--- config.mk ---
export PLATFORM = asap7
export DESIGN_NAME = axi_master_burst
export DESIGN_NICKNAME = d
export VERILOG_FILES = /design/src/rtl/axi_master_burst.sv
export SDC_FILE = /design/constraint.sdc
export NUM_CORES = 1
export LEC_CHECK = 0
export BUFFER_PORTS_ARGS = -buffer_cell BUFx2_ASAP7_75t_R
export CORE_MARGIN = 0.75
export CORE_UTILIZATION = 35
export CORNER = BC
export DETAILED_ROUTE_END_ITERATION = 6
export PLACE_DENSITY = 0.68
export SKIP_CTS_REPAIR_TIMING = 1
export SLEW_MARGIN = 25
export SYNTH_ARGS = -nofsm -noshare
export SYNTH_HDL_FRONTEND = slang
export SYNTH_SLANG_ARGS = --single-unit
--- constraint.sdc ---
# times in ps, capacitances in fF
create_clock -name clk -period 670 [get_ports clk]
set_input_delay 134 -clock clk [delete_from_list [all_inputs] [get_ports clk]]
set_output_delay 134 -clock clk [all_outputs]
set_load 5 [all_outputs]
--- src/rtl/axi_master_burst.sv ---
// ---------------------------------------------------------------------------
// axi_master_burst
//   Single-outstanding burst master. A user command (write or read, start
//   address, beats-1, id) is turned into one address transfer followed by
//   the data beats. The user write/read streams are passed straight through
//   to the bus data channels while the matching data state is active.
//
// Parameters
//   TIMEOUT : cycles without any handshake tolerated in a busy state
//   STRB    : constant byte strobe driven on WR_STRB
//
// Ports
//   clk, rst             : clock (rising edge), synchronous active-low reset
//   cmd_*                : command handshake (valid/ready, write, addr, len, id)
//   usr_w*               : user write-data stream into the master
//   usr_r*               : user read-data stream out of the master
//   done                 : one-cycle pulse when a transaction finishes
//   err                  : sticky error, cleared on the next command accept
//   WR_ADDR* / WR_LEN/ID : write-address channel
//   WR_DATA* / WR_STRB   : write-data channel, WR_BACK_ID returned by slave
//   RD_ADDR* / RD_LEN/ID : read-address channel
//   RD_DATA* / RD_BACK_ID: read-data channel
// ---------------------------------------------------------------------------
module axi_master_burst #(
  parameter int         TIMEOUT = 1024,
  parameter logic [3:0] STRB    = 4'hF
) (
  input  logic        clk,
  input  logic        rst,
  input  logic        cmd_valid,
  output logic        cmd_ready,
  input  logic        cmd_write,
  input  logic [31:0] cmd_addr,
  input  logic [7:0]  cmd_len,
  input  logic [3:0]  cmd_id,
  input  logic [31:0] usr_wdata,
  input  logic        usr_wvalid,
  output logic        usr_wready,
  output logic [31:0] usr_rdata,
  output logic        usr_rvalid,
  output logic        usr_rlast,
  input  logic        usr_rready,
  output logic        done,
  output logic        err,
  output logic [31:0] WR_ADDR,
  output logic [7:0]  WR_LEN,
  output logic [3:0]  WR_ID,
  output logic        WR_ADDR_VALID,
  input  logic        WR_ADDR_READY,
  output logic [31:0] WR_DATA,
  output logic [3:0]  WR_STRB,
  output logic        WR_DATA_VALID,
  output logic        WR_DATA_LAST,
  input  logic        WR_DATA_READY,
  input  logic [3:0]  WR_BACK_ID,
  output logic [31:0] RD_ADDR,
  output logic [7:0]  RD_LEN,
  output logic [3:0]  RD_ID,
  output logic        RD_ADDR_VALID,
  input  logic        RD_ADDR_READY,
  input  logic [31:0] RD_DATA,
  input  logic        RD_DATA_VALID,
  input  logic        RD_DATA_LAST,
  input  logic [3:0]  RD_BACK_ID,
  output logic        RD_DATA_READY
);

  localparam int TW = $clog2(TIMEOUT + 1);

  typedef enum logic [2:0] {
    IDLE  = 3'd0,
    WADDR = 3'd1,
    WDATA = 3'd2,
    RADDR = 3'd3,
    RDATA = 3'd4,
    DONE  = 3'd5
  } state_t;

  state_t        r_state;
  state_t        w_next;
  logic [31:0]   r_addr;
  logic [7:0]    r_len;
  logic [3:0]    r_id;
  logic [8:0]    r_beat_cnt;
  logic [TW-1:0] r_timer;
  logic          r_err;

  logic w_cmd_fire;
  logic w_whs;
  logic w_rhs;
  logic w_at_last;
  logic w_busy;
  logic w_timeout;
  logic w_hs;
  logic w_set_err;

  // cmd_ready is also qualified by rst so it stays low during the reset
  // cycle itself and rises as soon as reset is released.
  assign cmd_ready  = (r_state == IDLE) && rst;
  assign w_cmd_fire = cmd_valid && cmd_ready;

  // The beat counter is one bit wider than len so that a 256-beat burst
  // can count its final beat without wrapping back to zero.
  assign w_at_last = (r_beat_cnt == {1'b0, r_len});
  assign w_whs     = (r_state == WDATA) && usr_wvalid && WR_DATA_READY;
  assign w_rhs     = (r_state == RDATA) && RD_DATA_VALID && usr_rready;
  assign w_busy    = (r_state == WADDR) || (r_state == WDATA) ||
                     (r_state == RADDR) || (r_state == RDATA);
  // Firing one count early means DONE is entered exactly TIMEOUT cycles
  // after the last handshake or state entry.
  assign w_timeout = (r_timer == TW'(TIMEOUT - 1));

  // Address channels always present the latched command; VALID qualifies it.
  assign WR_ADDR       = r_addr;
  assign WR_LEN        = r_len;
  assign WR_ID         = r_id;
  assign WR_ADDR_VALID = (r_state == WADDR);
  assign RD_ADDR       = r_addr;
  assign RD_LEN        = r_len;
  assign RD_ID         = r_id;
  assign RD_ADDR_VALID = (r_state == RADDR);

  // Data channels are straight pass-throughs gated by the data states.
  assign WR_STRB       = STRB;
  assign WR_DATA       = (r_state == WDATA) ? usr_wdata : 32'd0;
  assign WR_DATA_VALID = (r_state == WDATA) && usr_wvalid;
  assign WR_DATA_LAST  = (r_state == WDATA) && w_at_last;
  assign usr_wready    = (r_state == WDATA) && WR_DATA_READY;

  assign usr_rdata     = (r_state == RDATA) ? RD_DATA : 32'd0;
  assign usr_rvalid    = (r_state == RDATA) && RD_DATA_VALID;
  assign usr_rlast     = (r_state == RDATA) && RD_DATA_LAST;
  assign RD_DATA_READY = (r_state == RDATA) && usr_rready;

  assign done = (r_state == DONE);
  assign err  = r_err;

  // Next-state logic. A handshake always wins over an expiring timer in the
  // same cycle, since the transfer did make progress.
  always_comb begin
    w_next    = r_state;
    w_hs      = 1'b0;
    w_set_err = 1'b0;
    case (r_state)
      IDLE: begin
        if (w_cmd_fire) w_next = cmd_write ? WADDR : RADDR;
      end
      WADDR: begin
        if (WR_ADDR_READY) begin
          w_hs   = 1'b1;
          w_next = WDATA;
        end else if (w_timeout) begin
          w_set_err = 1'b1;
          w_next    = DONE;
        end
      end
      WDATA: begin
        if (w_whs) begin
          w_hs = 1'b1;
          if (w_at_last) begin
            w_next = DONE;
            if (WR_BACK_ID != r_id) w_set_err = 1'b1;
          end
        end else if (w_timeout) begin
          w_set_err = 1'b1;
          w_next    = DONE;
        end
      end
      RADDR: begin
        if (RD_ADDR_READY) begin
          w_hs   = 1'b1;
          w_next = RDATA;
        end else if (w_timeout) begin
          w_set_err = 1'b1;
          w_next    = DONE;
        end
      end
      RDATA: begin
        if (w_rhs) begin
          w_hs = 1'b1;
          if ((RD_BACK_ID != r_id) || (RD_DATA_LAST != w_at_last)) w_set_err = 1'b1;
          // Whichever end marker arrives first closes the burst; any further
          // slave beats are refused because RD_DATA_READY drops with RDATA.
          if (RD_DATA_LAST || w_at_last) w_next = DONE;
        end else if (w_timeout) begin
          w_set_err = 1'b1;
          w_next    = DONE;
        end
      end
      DONE: begin
        w_next = IDLE;
      end
      default: begin
        w_next = IDLE;
      end
    endcase
  end

  // State, latched command, beat counter, stall timer and sticky error.
  // The transfer direction is not stored; it is carried by the state path.
  always_ff @(posedge clk) begin
    if (!rst) begin
      r_state    <= IDLE;
      r_addr     <= 32'd0;
      r_len      <= 8'd0;
      r_id       <= 4'd0;
      r_beat_cnt <= 9'd0;
      r_timer    <= '0;
      r_err      <= 1'b0;
    end else begin
      r_state <= w_next;

      if (w_cmd_fire) begin
        r_addr     <= cmd_addr;
        r_len      <= cmd_len;
        r_id       <= cmd_id;
        r_beat_cnt <= 9'd0;
        r_err      <= 1'b0;
      end else begin
        if (w_whs || w_rhs) r_beat_cnt <= r_beat_cnt + 9'd1;
        if (w_set_err) r_err <= 1'b1;
      end

      // The stall timer restarts on every handshake and on every state
      // change, so each busy state gets its own full TIMEOUT window.
      if (!w_busy || w_hs || (w_next != r_state)) r_timer <= '0;
      else r_timer <= r_timer + TW'(1);
    end
  end

endmodule

# --- Word level (Yosys, flattened, before mapping) ---
# Cells that the tools add are included.
totals:
  ff_bits: 68
  latch_bits: 0
  ramBits: 0
  mem_bits_ro: 0
  inputBits: 127
  output_inout_bits: 167
  wordCells: 69
  mem_count: 0
classes:
  n_addsub: 2
  mul: 0
  div: 0
  order_cmp: 0
  eq_ne: 11
  n_shift: 0
  mux: 26
  bitwise_logic: 1
  n_reduce_logical: 22
op_table:
  columns: ["op", "count"]
  rows:
  - ["32-bit 2-to-1 mux", 2]
  - ["3-bit 2-to-1 mux", 8]
  - ["3-bit case mux with 5 select lines", 1]
  - ["1-bit 2-to-1 mux", 12]
  - ["11-bit by 1-bit adder with 11-bit output, second input constant", 1]
  - ["11-bit by 10-bit equality test with 1-bit output, second input constant", 1]
  - ["1-bit logical AND", 10]
  - ["9-bit by 1-bit adder with 9-bit output, second input constant", 1]
  - ["9-bit by 8-bit equality test with 1-bit output", 1]
  - ["1-bit logical OR", 8]
  - ["4-bit inequality test", 2]
  - ["1-bit case mux with 4 select lines", 2]
  - ["3-bit by 2-bit equality test with 1-bit output, second input constant", 2]
  - ["3-bit equality test, second input constant", 2]
  - ["2-bit OR reduction", 2]
  - ["3-bit by 1-bit equality test with 1-bit output, second input constant", 1]
  - ["3-bit logical NOT", 1]
  - ["3-bit inequality test", 1]
  - ["2-bit 2-to-1 mux", 1]
  - ["1-bit logical NOT", 1]
  - ["1-bit inequality test", 1]
  - ["1-bit NOT", 1]

# --- Logic depth before layout (Yosys ltp) ---
# Gate-level depths: netlist (run 1).
logic_depth:
  word_depth: 8
  ltp_mapped: 8
  depth_no_buf: 6

# --- Worst setup path after synthesis (run 1) ---
# No wires, ideal clock.
synth_timing:
  kind: "input port to output port"
  startpoint: "input port rst"
  endpoint: "output port cmd_ready"
  t_arrival_ps: 176.3
  t_required_ps: 536.0
  slack_ps: 359.7
  path_stages: 2
  path_buffers: 1
  cell_sequence: "AND4x1 -> BUFx2"
synth_between:
  elab_chain_cells: 1
synth_rtl:
  columns: ["item", "line_no", "source"]
  rows:
  - ["start: declaration", "29", "input logic rst,"]
  - ["1-bit logical AND", "99", "assign cmd_ready = (r_state == IDLE) && rst;"]
  - ["end: declaration", "31", "output logic cmd_ready,"]
# Every way passes these cells.

# --- Worst setup path after layout (run 1) ---
layout_timing:
  startpoint: "register r_state[2]"
  endpoint: "output port WR_DATA[18]"
layout_between:
  elab_chain_cells: 2
layout_rtl:
  columns: ["item", "line_no", "source"]
  rows:
  - ["start: declaration", "79", "state_t r_state;"]
  - ["start signal: assignment", "211", "r_state <= w_next;"]
  - ["3-bit by 2-bit equality test with 1-bit output", "125", "assign WR_DATA = (r_state == WDATA) ? usr_wdata : 32'd0;"]
  - ["32-bit 2-to-1 mux", "125", null]
  - ["end: declaration", "50", "output logic [31:0] WR_DATA,"]
# Every way passes these cells.

==> impl_metrics.yaml, run 1 <==
placed_design:
  numPortBuffers: 289
  post-place-ws_ps: 260.3
  routabilityCongestion: 0.5587
  dpl.hpwl_um: 1217
logic_synthesis:
  synth.distinct_cells: 29
  yosysWarnings: 1
  synthArstFlopShare: 0
  synth_area_um2: 56.43
  synthCells: 489
  synth_ff_type: "DFFHQNx1"
  synth-seq-cells: 68
  yosysSeqAreaShare: 0.3514
  syn_avg_cell_area_um2: 0.1154
global_route:
  grt_usage: 0.08695
  grt_pass1_vias: 4877
  grt_pass1_wl_um: 2230
  grt_max_degree: 51
  overflow: 0
timing:
  final.period_utilization: 0.6114
  max_freq_ghz: 2.441
  slew_violations: 0
  slew_headroom: 0.5208
  rsz0062_at_grt: "no"
  worst_pin_slew_ps: 153.3
  hold_viol: 0
  fin_crit_ps: 409.6
  fin_tns_setup_ps: 0
  setup_violations: 0
  finalWorstSetupSlack_ps: 260.4
  finClkSkew_ps: 2.336
worst_setup_path:
  rr_startpoint: "r_state[1]"
  cp_data_arrival_time_ps: 276
  crit_required_ps: 536
  cp-start-kind: "flip-flop"
  crit_chain: "NAND2x1 > NOR2x1 > AND2x2 > BUFx2"
  cp-end-kind: "output port"
  r2r_cells: 6
  r2r-end: "r_timer[10]"
  critical_path_class: "reg -> out"
  crit_slowest_cell: "DFFHQNx1"
  rrSetupSlack_ps: 392
  cp-startpoint: "r_state[2]"
  critPathCapture: "WR_DATA[18]"
  cpPeakStageDelay_ps: 69
  crit_fanout: 35
floorplanning:
  die_w_um: 14.20
  initial_core_util: 0.3580
  dieHeight_um: 14.20
  core_um2: 157.6
  rows: 46
  die_area_um2: 201.5
  io_pins: 294
hold_path:
  hold_path_class: "reg -> reg"
drt:
  wire_per_inst_um: 1.837
  dr.pass1.iters: 3
  drtIter0Drc: 128
  vias_per_cell: 6.007
  ant_nets: 0
  wl_um: 1497
  vias: 4896
  remaining_drc_errors: 0
cells_and_area:
  final_cell_mix: "BUFx2, AND2x2, DFFHQNx1"
  nNetsFinal: 846
  n_fill_cell: 771
  diodes: 0
  syn_to_final_growth_pct: 35.53
  drive_gt1_frac: 0.6044
  final_common_cell: "BUFx2"
clock_tree:
  cts_buffer_depth: 2
  clk_pin_slew_ps: 16
  ctsHtreeMaxLevel: 3
  cts_tree: "done"
  root_buffer: "BUFx4"
  clkSinkCount: 68
  cts_buffers: 9
  clk-insertion-delay-late_ps: 46
pwr:
  irDropWorstVdd_mv: 1.381
  leakage_nw: 51.81
  power_density_nw_per_um2: 5644
outcome:
  status: "complete, no violations"
flow_run:
  cap_violations: 0
==> worst max-delay path, delay by kind of cell, from the launching register on <==
family        cells  cell delay [ps]
simple gates      3              130
flops             1               69
buf+inv           1               20
==> cell families (layout without fill, tap and decap cells) <==
logic type | count (synthesis) | count (layout) | share of synthesized area
AND/OR/NAND/NOR | 198 | 198 | 0.3165
AO/OA/AOI/OAI | 69 | 69 | 0.1168
other | 1 | 4 | 0.0007752
buffers and inverters | 127 | 358 | 0.1406
XOR/XNOR | 26 | 26 | 0.07390
flip-flops | 68 | 68 | 0.3514
==> final cells by class <==
class / instances / area [um^2] / share of cell area
timing repair buffer: 290 / 21.16 / 0.2766
sequential: 68 / 19.83 / 0.2593
tap: 92 / 2.683 / 0.03508
multi-input combinational: 293 / 28.62 / 0.3743
tie: 4 / 0.1750 / 0.002288
clock buffer: 15 / 1.691 / 0.02212
inverter: 53 / 2.318 / 0.03031
==> through the flow <==
stage / area [um^2] / power, W / instances / utilization / hold WS [ps]
floorplan: 56.56 / 0.0002882 / 492 / - / 43.76
global placement: 74.78 / 0.0003252 / 800 / 0.4745 / 45.10
detailed placement: 74.78 / 0.0003259 / 800 / 0.4745 / 45.24
CTS: 76.47 / 0.0004332 / 815 / 0.4852 / 46.06
global route: 76.47 / 0.0004425 / 815 / 0.4852 / 48.39
finish: 76.47 / 0.0004316 / 815 / 0.4852 / 45.80
==> synthesized netlist by cell type (3+ instances only) <==
cell type,instances,area [um^2]
AO21x1,49,4.287
BUFx6f,3,0.4374
NOR2x1,7,0.6124
AND4x1,3,0.3062
OA211x2,7,0.8165
DFFHQNx1,68,19.83
XOR2x2,19,3.047
OR4x1,5,0.5103
BUFx2,71,5.176
OR3x1,8,0.6998
XNOR2x2,7,1.123
OA21x2,4,0.4082
OAI21x1,6,0.6998
AND2x2,81,7.086
NAND2x1,15,1.312
AND3x1,60,5.249
OR2x2,4,0.3499
INVx1,53,2.318
OR4x2,3,0.3499
OR5x1,3,0.3499
==> sequential cells by signal, indices dropped and copies added (netlist names) <==
signal	count
RD_ADDR	32
RD_ID	4
RD_LEN	8
err	1
r_beat_cnt	9
r_state	3
r_timer	11
==> where the power goes <==
| part | total (W) | leakage [nW] | internal [W] | switching, W |
|---|---|---|---|---|
| sequential | 0.000175 | 11.1 | 0.000168 | 0.00000674 |
| clock | 0.000111 | 1.30 | 0.0000582 | 0.0000532 |
| combinational | 0.000146 | 39.4 | 0.0000626 | 0.0000829 |
| total | 0.000432 | 51.8 | 0.000289 | 0.000143 |
==> metal layers <==
layer  track usage  wire, um
M2          0.1833       532
M3          0.1579       611
M4         0.04793       262
M5         0.04040        90
M6               0         0
M7               0         0
==> worst min-delay path by stage <==
stage                     cells past startpoint         end  slack (ps)        from
after detailed placement                      2  r_timer[4]          45  r_timer[4]
after CTS                                     2  r_timer[4]          46  r_timer[4]
after floorplan                               2  r_timer[4]          44  r_timer[4]
after global routing                          2  r_timer[4]          48  r_timer[4]
final                                         2  r_timer[4]          46  r_timer[4]
after global placement                        2  r_timer[4]          45  r_timer[4]
Note: power is estimated with default switching activity, not from simulation.
==> run 2: changes to the inputs <==
Clock period 670 ps to 425 ps, I/O delays scaled along.
==> run 2 against run 1 <==
Net effect:
- setup slack lost 200 ps
- first-iteration DRC count is 4.7% lower
- largest cell class unchanged
- clock skew up 0.37 ps
- worst hold slack gained 0.95 ps
- total power grew 72%
- sequential share of layout area shrank 0.28 points
- core utilization rose by 0.54 points
==> impl_metrics.yaml, run 2 (synthesized netlist as in run 1, its figures left out) <==
clock_tree:
  clkSinkCount: 68
  root_buffer: "BUFx4"
  cts_buffers: 9
  cts_tree: "done"
  ctsHtreeMaxLevel: 3
  cts_buffer_depth: 2
  clk-insertion-delay-late_ps: 47
  clk_pin_slew_ps: 17
cells_and_area:
  largest_reg_flops: 32
  final_common_cell: "BUFx2"
  nNetsFinal: 847
  syn_to_final_growth_pct: 37.03
  diodes: 0
  drive_gt1_frac: 0.6055
  stdcell_count: 817
  final_cell_mix: "BUFx2, AND2x2, DFFHQNx1"
pwr:
  p_comb_frac: 0.310
  finalPower_w: 0.0007411
  p_int_w: 0.0005119
  leakage_nw: 52.70
  irDropWorstVdd_mv: 2.649
  clockPowerShare: 0.319
  p_sw_frac: 0.3093
  p_seq_frac: 0.371
  power_density_nw_per_um2: 9585
  p_sw_w: 0.0002292
drt:
  ant_nets: 0
  vias_per_cell: 5.931
  m4_length_um: 274
  wl_um: 1479
  wl_m3_um: 603
  vias: 4846
  dr.pass1.iters: 4
  drtIter0Drc: 122
  m2Wirelength_um: 510
  wire_per_inst_um: 1.810
  remaining_drc_errors: 0
timing:
  fin_tns_setup_ps: 0
  max_freq_ghz: 2.776
  fin_crit_ps: 360.2
  slew_violations: 0
  hold_viol: 0
  worst_pin_slew_ps: 154.2
  final.period_utilization: 0.8476
  finClkSkew_ps: 2.707
  rsz0062_at_grt: "no"
  setup_violations: 0
  slew_headroom: 0.5180
global_route:
  grt_pass1_vias: 4899
  overflow: 0
  grt_max_degree: 50
  grt_pass1_wl_um: 2219
  grt_usage: 0.08635
worst_setup_path:
  crit_fanout: 35
  crit_required_ps: 340
  cp-start-kind: "flip-flop"
  critical_path_class: "reg -> out"
  critPathTopFamily: "simple AND/OR/NAND/NOR gates"
  cp_data_arrival_time_ps: 275
  crit_buf_inv: 1
  cp-end-kind: "output port"
  crit_chain: "NAND2x1 > NOR2x1 > AND2x2 > BUFx2"
  cpPeakStageDelay_ps: 69
  crit_slowest_cell: "DFFHQNx1"
flow_run:
  cap_violations: 0
hold_path:
  hold_path_class: "reg -> reg"
placed_design:
  dpl.hpwl_um: 1208
  numPortBuffers: 289
  placed_cells: 801
  routabilityCongestion: 0.5564
outcome:
  status: "complete, no violations"
floorplanning:
  die_w_um: 14.20
  initial_core_util: 0.3580
  io_pins: 294
  die_area_um2: 201.5
  core_um2: 157.6
  dieHeight_um: 14.20
  rows: 46
==> run 2: changes by cell type in the layout (fill, tap and decap cells not counted) <==
cell | previous run | this run
BUFx24 | 0 | 2
BUFx3 | 1 | 2
BUFx4f | 4 | 3
==> run 2: stage by stage <==
stage          worst slack [ps]    util  hold slack (ps)  cell area (um^2)
2_1_floorplan             176.9       -            43.76             56.56
3_3_place_gp              126.3  0.4750            45.06             74.87
3_5_place_dp              118.3  0.4750            45.74             74.87
4_1_cts                   66.79  0.4906            46.46             77.32
5_1_grt                   53.96  0.4906            46.57             77.32
6_report                  64.76  0.4906            46.75             77.32
==> run 2: power groups by stage <==
| stage | logic [W] | clock network, W | registers [W] |
|---|---|---|---|
| after floorplan | 0.000174 | 0 | 0.000281 |
| after global placement | 0.000230 | 0 | 0.000284 |
| after detailed placement | 0.000230 | 0 | 0.000284 |
| after CTS | 0.000231 | 0.000239 | 0.000275 |
| after global routing | 0.000238 | 0.000246 | 0.000276 |
| final | 0.000230 | 0.000236 | 0.000275 |
==> run 2: worst paths after layout <==
path	startpoint	end	slack, ps	depth (start not counted)
setup / recovery	r_state[2]	WR_DATA[8]	65	4
setup reg to reg	r_state[1]	r_beat_cnt[8]	168	6
hold reg to reg	r_timer[4]	r_timer[4]	47	2
hold / removal	r_timer[4]	r_timer[4]	47	2
==> run 2: tightest hold or removal path, cell delays in order (launching register included) <==
cell and delay (ps):
DFFHQNx1 40, NAND2x1 7, AND3x1 12
==> run 2: cell type report <==
cell class / count / area, um^2
repair buffers: 291 / 21.24
flip-flops and latches: 68 / 19.83
clock buffers: 16 / 2.449
tie cells: 4 / 0.1750
multi-input cells: 293 / 28.62
fillers: 785 / 80.29
inverters: 53 / 2.318
well taps: 92 / 2.683
==> run 2: layer usage <==
| metal | global-route usage | up-vias | share of wire |
|---|---|---|---|
| M3 | 0.1573 | 402 | 0.41 |
| M7 | 0 | - | 0 |
| M1 | - | 1990 | - |
| M2 | 0.1765 | 2353 | 0.34 |
| M5 | 0.03934 | 0 | 0.062 |
| M6 | 0 | 0 | 0 |
| M4 | 0.05377 | 101 | 0.19 |
==> run 3: changes to the inputs <==
Settings changed: PLACE_DENSITY 0.68 to 0.71.
Clock period 425 ps to 310 ps, I/O delays scaled along.
==> run 3 against run 2 <==
Net effect:
- sequential power up 37%
- wire length rose by 1.5%
- clock skew is 0.20 ps higher
- total power grew 26%
- setup slack got worse by 51 ps
- global-route usage up 0.17 points
- first-iteration DRC count is 16% lower
- flip-flop and latch count stayed put
- critical endpoint is now WR_DATA[21]
==> impl_metrics.yaml, run 3 (synthesized netlist as in run 1, its figures left out) <==
outcome:
  status: "complete, no violations"
timing:
  final.period_utilization: 0.9567
  worst_pin_slew_ps: 111.6
  slew_headroom: 0.6512
  setup_violations: 0
  rsz0062_at_grt: "no"
  max_freq_ghz: 3.372
  slew_violations: 0
  finClkSkew_ps: 2.911
  hold_slack_ps: 27.35
  fin_tns_setup_ps: 0
  hold_viol: 0
  fin_crit_ps: 296.6
floorplanning:
  die_w_um: 14.20
  io_pins: 294
  initial_core_util: 0.3580
  rows: 46
  dieHeight_um: 14.20
  core_um2: 157.6
  die_area_um2: 201.5
placed_design:
  placed_cells: 806
  routabilityCongestion: 0.5782
  dpl.hpwl_um: 1250
  numPortBuffers: 289
  placed_cell_area_um2: 75.31
drt:
  dr.pass1.iters: 3
  drtIter0Drc: 103
  wl_um: 1501
  remaining_drc_errors: 0
  ant_nets: 0
  wire_per_inst_um: 1.828
  vias_per_cell: 6.066
  vias: 4980
worst_setup_path:
  r2r-end: "r_beat_cnt[8]"
  cp-end-kind: "output port"
  crit_required_ps: 248
  crit_fanout: 35
  r2r_cells: 6
  critical_path_class: "reg -> out"
  cp-start-kind: "flip-flop"
  rr_startpoint: "r_state[2]"
  rrSetupSlack_ps: 66
  cp_data_arrival_time_ps: 235
cells_and_area:
  stdcell_count: 821
  diodes: 0
  nNetsFinal: 852
  drive_gt1_frac: 0.6077
  final_common_cell: "BUFx2"
  largest_reg_flops: 32
  syn_to_final_growth_pct: 36.46
  final_cell_mix: "BUFx2, AND2x2, DFFHQNx1"
  n_fill_cell: 758
  design_area_um2: 77.00
clock_tree:
  cts_tree: "done"
  cts_buffers: 9
  cts_buffer_depth: 2
  ctsHtreeMaxLevel: 3
  root_buffer: "BUFx4"
  clkSinkCount: 68
  clk-insertion-delay-late_ps: 46
  clk_pin_slew_ps: 16
global_route:
  grt_max_degree: 50
  grt_pass1_vias: 4911
  grt_usage: 0.08805
  grt_pass1_wl_um: 2266
  overflow: 0
flow_run:
  cap_violations: 0
pwr:
  irDropWorstVdd_mv: 2.969
  leakage_nw: 52.37
  power_density_nw_per_um2: 12120
hold_path:
  hp-start: "cmd_id[2]"
  whs_path_depth: 2
  hold_path_class: "in -> reg"
  hold_end: "RD_ID[2]"
==> run 3: changes by cell type in the layout (fill, tap and decap cells not counted), sizes merged <==
cell / previous run / this run
BUF: 307 / 311
==> run 3: worst max-delay path by stage <==
stage               slack [ps]          start  cells after the start             to
floorplan                   81     r_timer[0]                      6    r_timer[10]
global placement            67  RD_DATA_VALID                      7  r_beat_cnt[8]
global route                 3     r_state[2]                      5    WR_DATA[21]
detailed placement          64     r_state[2]                      6  r_beat_cnt[8]
CTS                         14     r_state[2]                      5     WR_DATA[0]
finish                      13     r_state[2]                      5    WR_DATA[21]
==> run 3: layout make-up <==
type	count	area (um^2)	area share
Tie cell	4	0.1750	0.002272
Multi-Input combinational cell	293	28.62	0.3717
Timing Repair Buffer	296	21.68	0.2816
Clock buffer	15	1.691	0.02197
Tap cell	92	2.683	0.03484
Sequential cell	68	19.83	0.2575
Inverter	53	2.318	0.03011
==> run 3: power by group <==
part | internal (W) | leakage [nW] | switching [W]
Sequential | 0.000363 | 11.1 | 0.0000126
Clock | 0.000126 | 1.30 | 0.000113
Combinational | 0.000136 | 40.0 | 0.000183
==> run 3: worst max-delay path: stages (launching register included) <==
cell and delay [ps]:
DFFHQNx1 68, NAND2x1 30, NOR2x1 11, BUFx3 29, AND2x2 24, BUFx2 19
==> run 3: routing by layer <==
metal / GRT usage / wire, um / vias up
M1: - / - / 1999
M2: 0.1754 / 496 / 2466
M3: 0.1713 / 662 / 417
M4: 0.05215 / 265 / 98
M5: 0.03345 / 77 / 0
M6: 0 / 0 / 0
M7: 0 / 0 / -
==> run 3: metrics by stage <==
step | worst slack, ps | util | total power, W
6_report | 13.43 | 0.4885 | 0.0009329
3_5_place_dp | 64.47 | 0.4778 | 0.0007062
3_3_place_gp | 67.16 | 0.4778 | 0.0007049
5_1_grt | 3.201 | 0.4885 | 0.0009591
2_1_floorplan | 80.94 | - | 0.0006229
4_1_cts | 14.40 | 0.4885 | 0.0009383
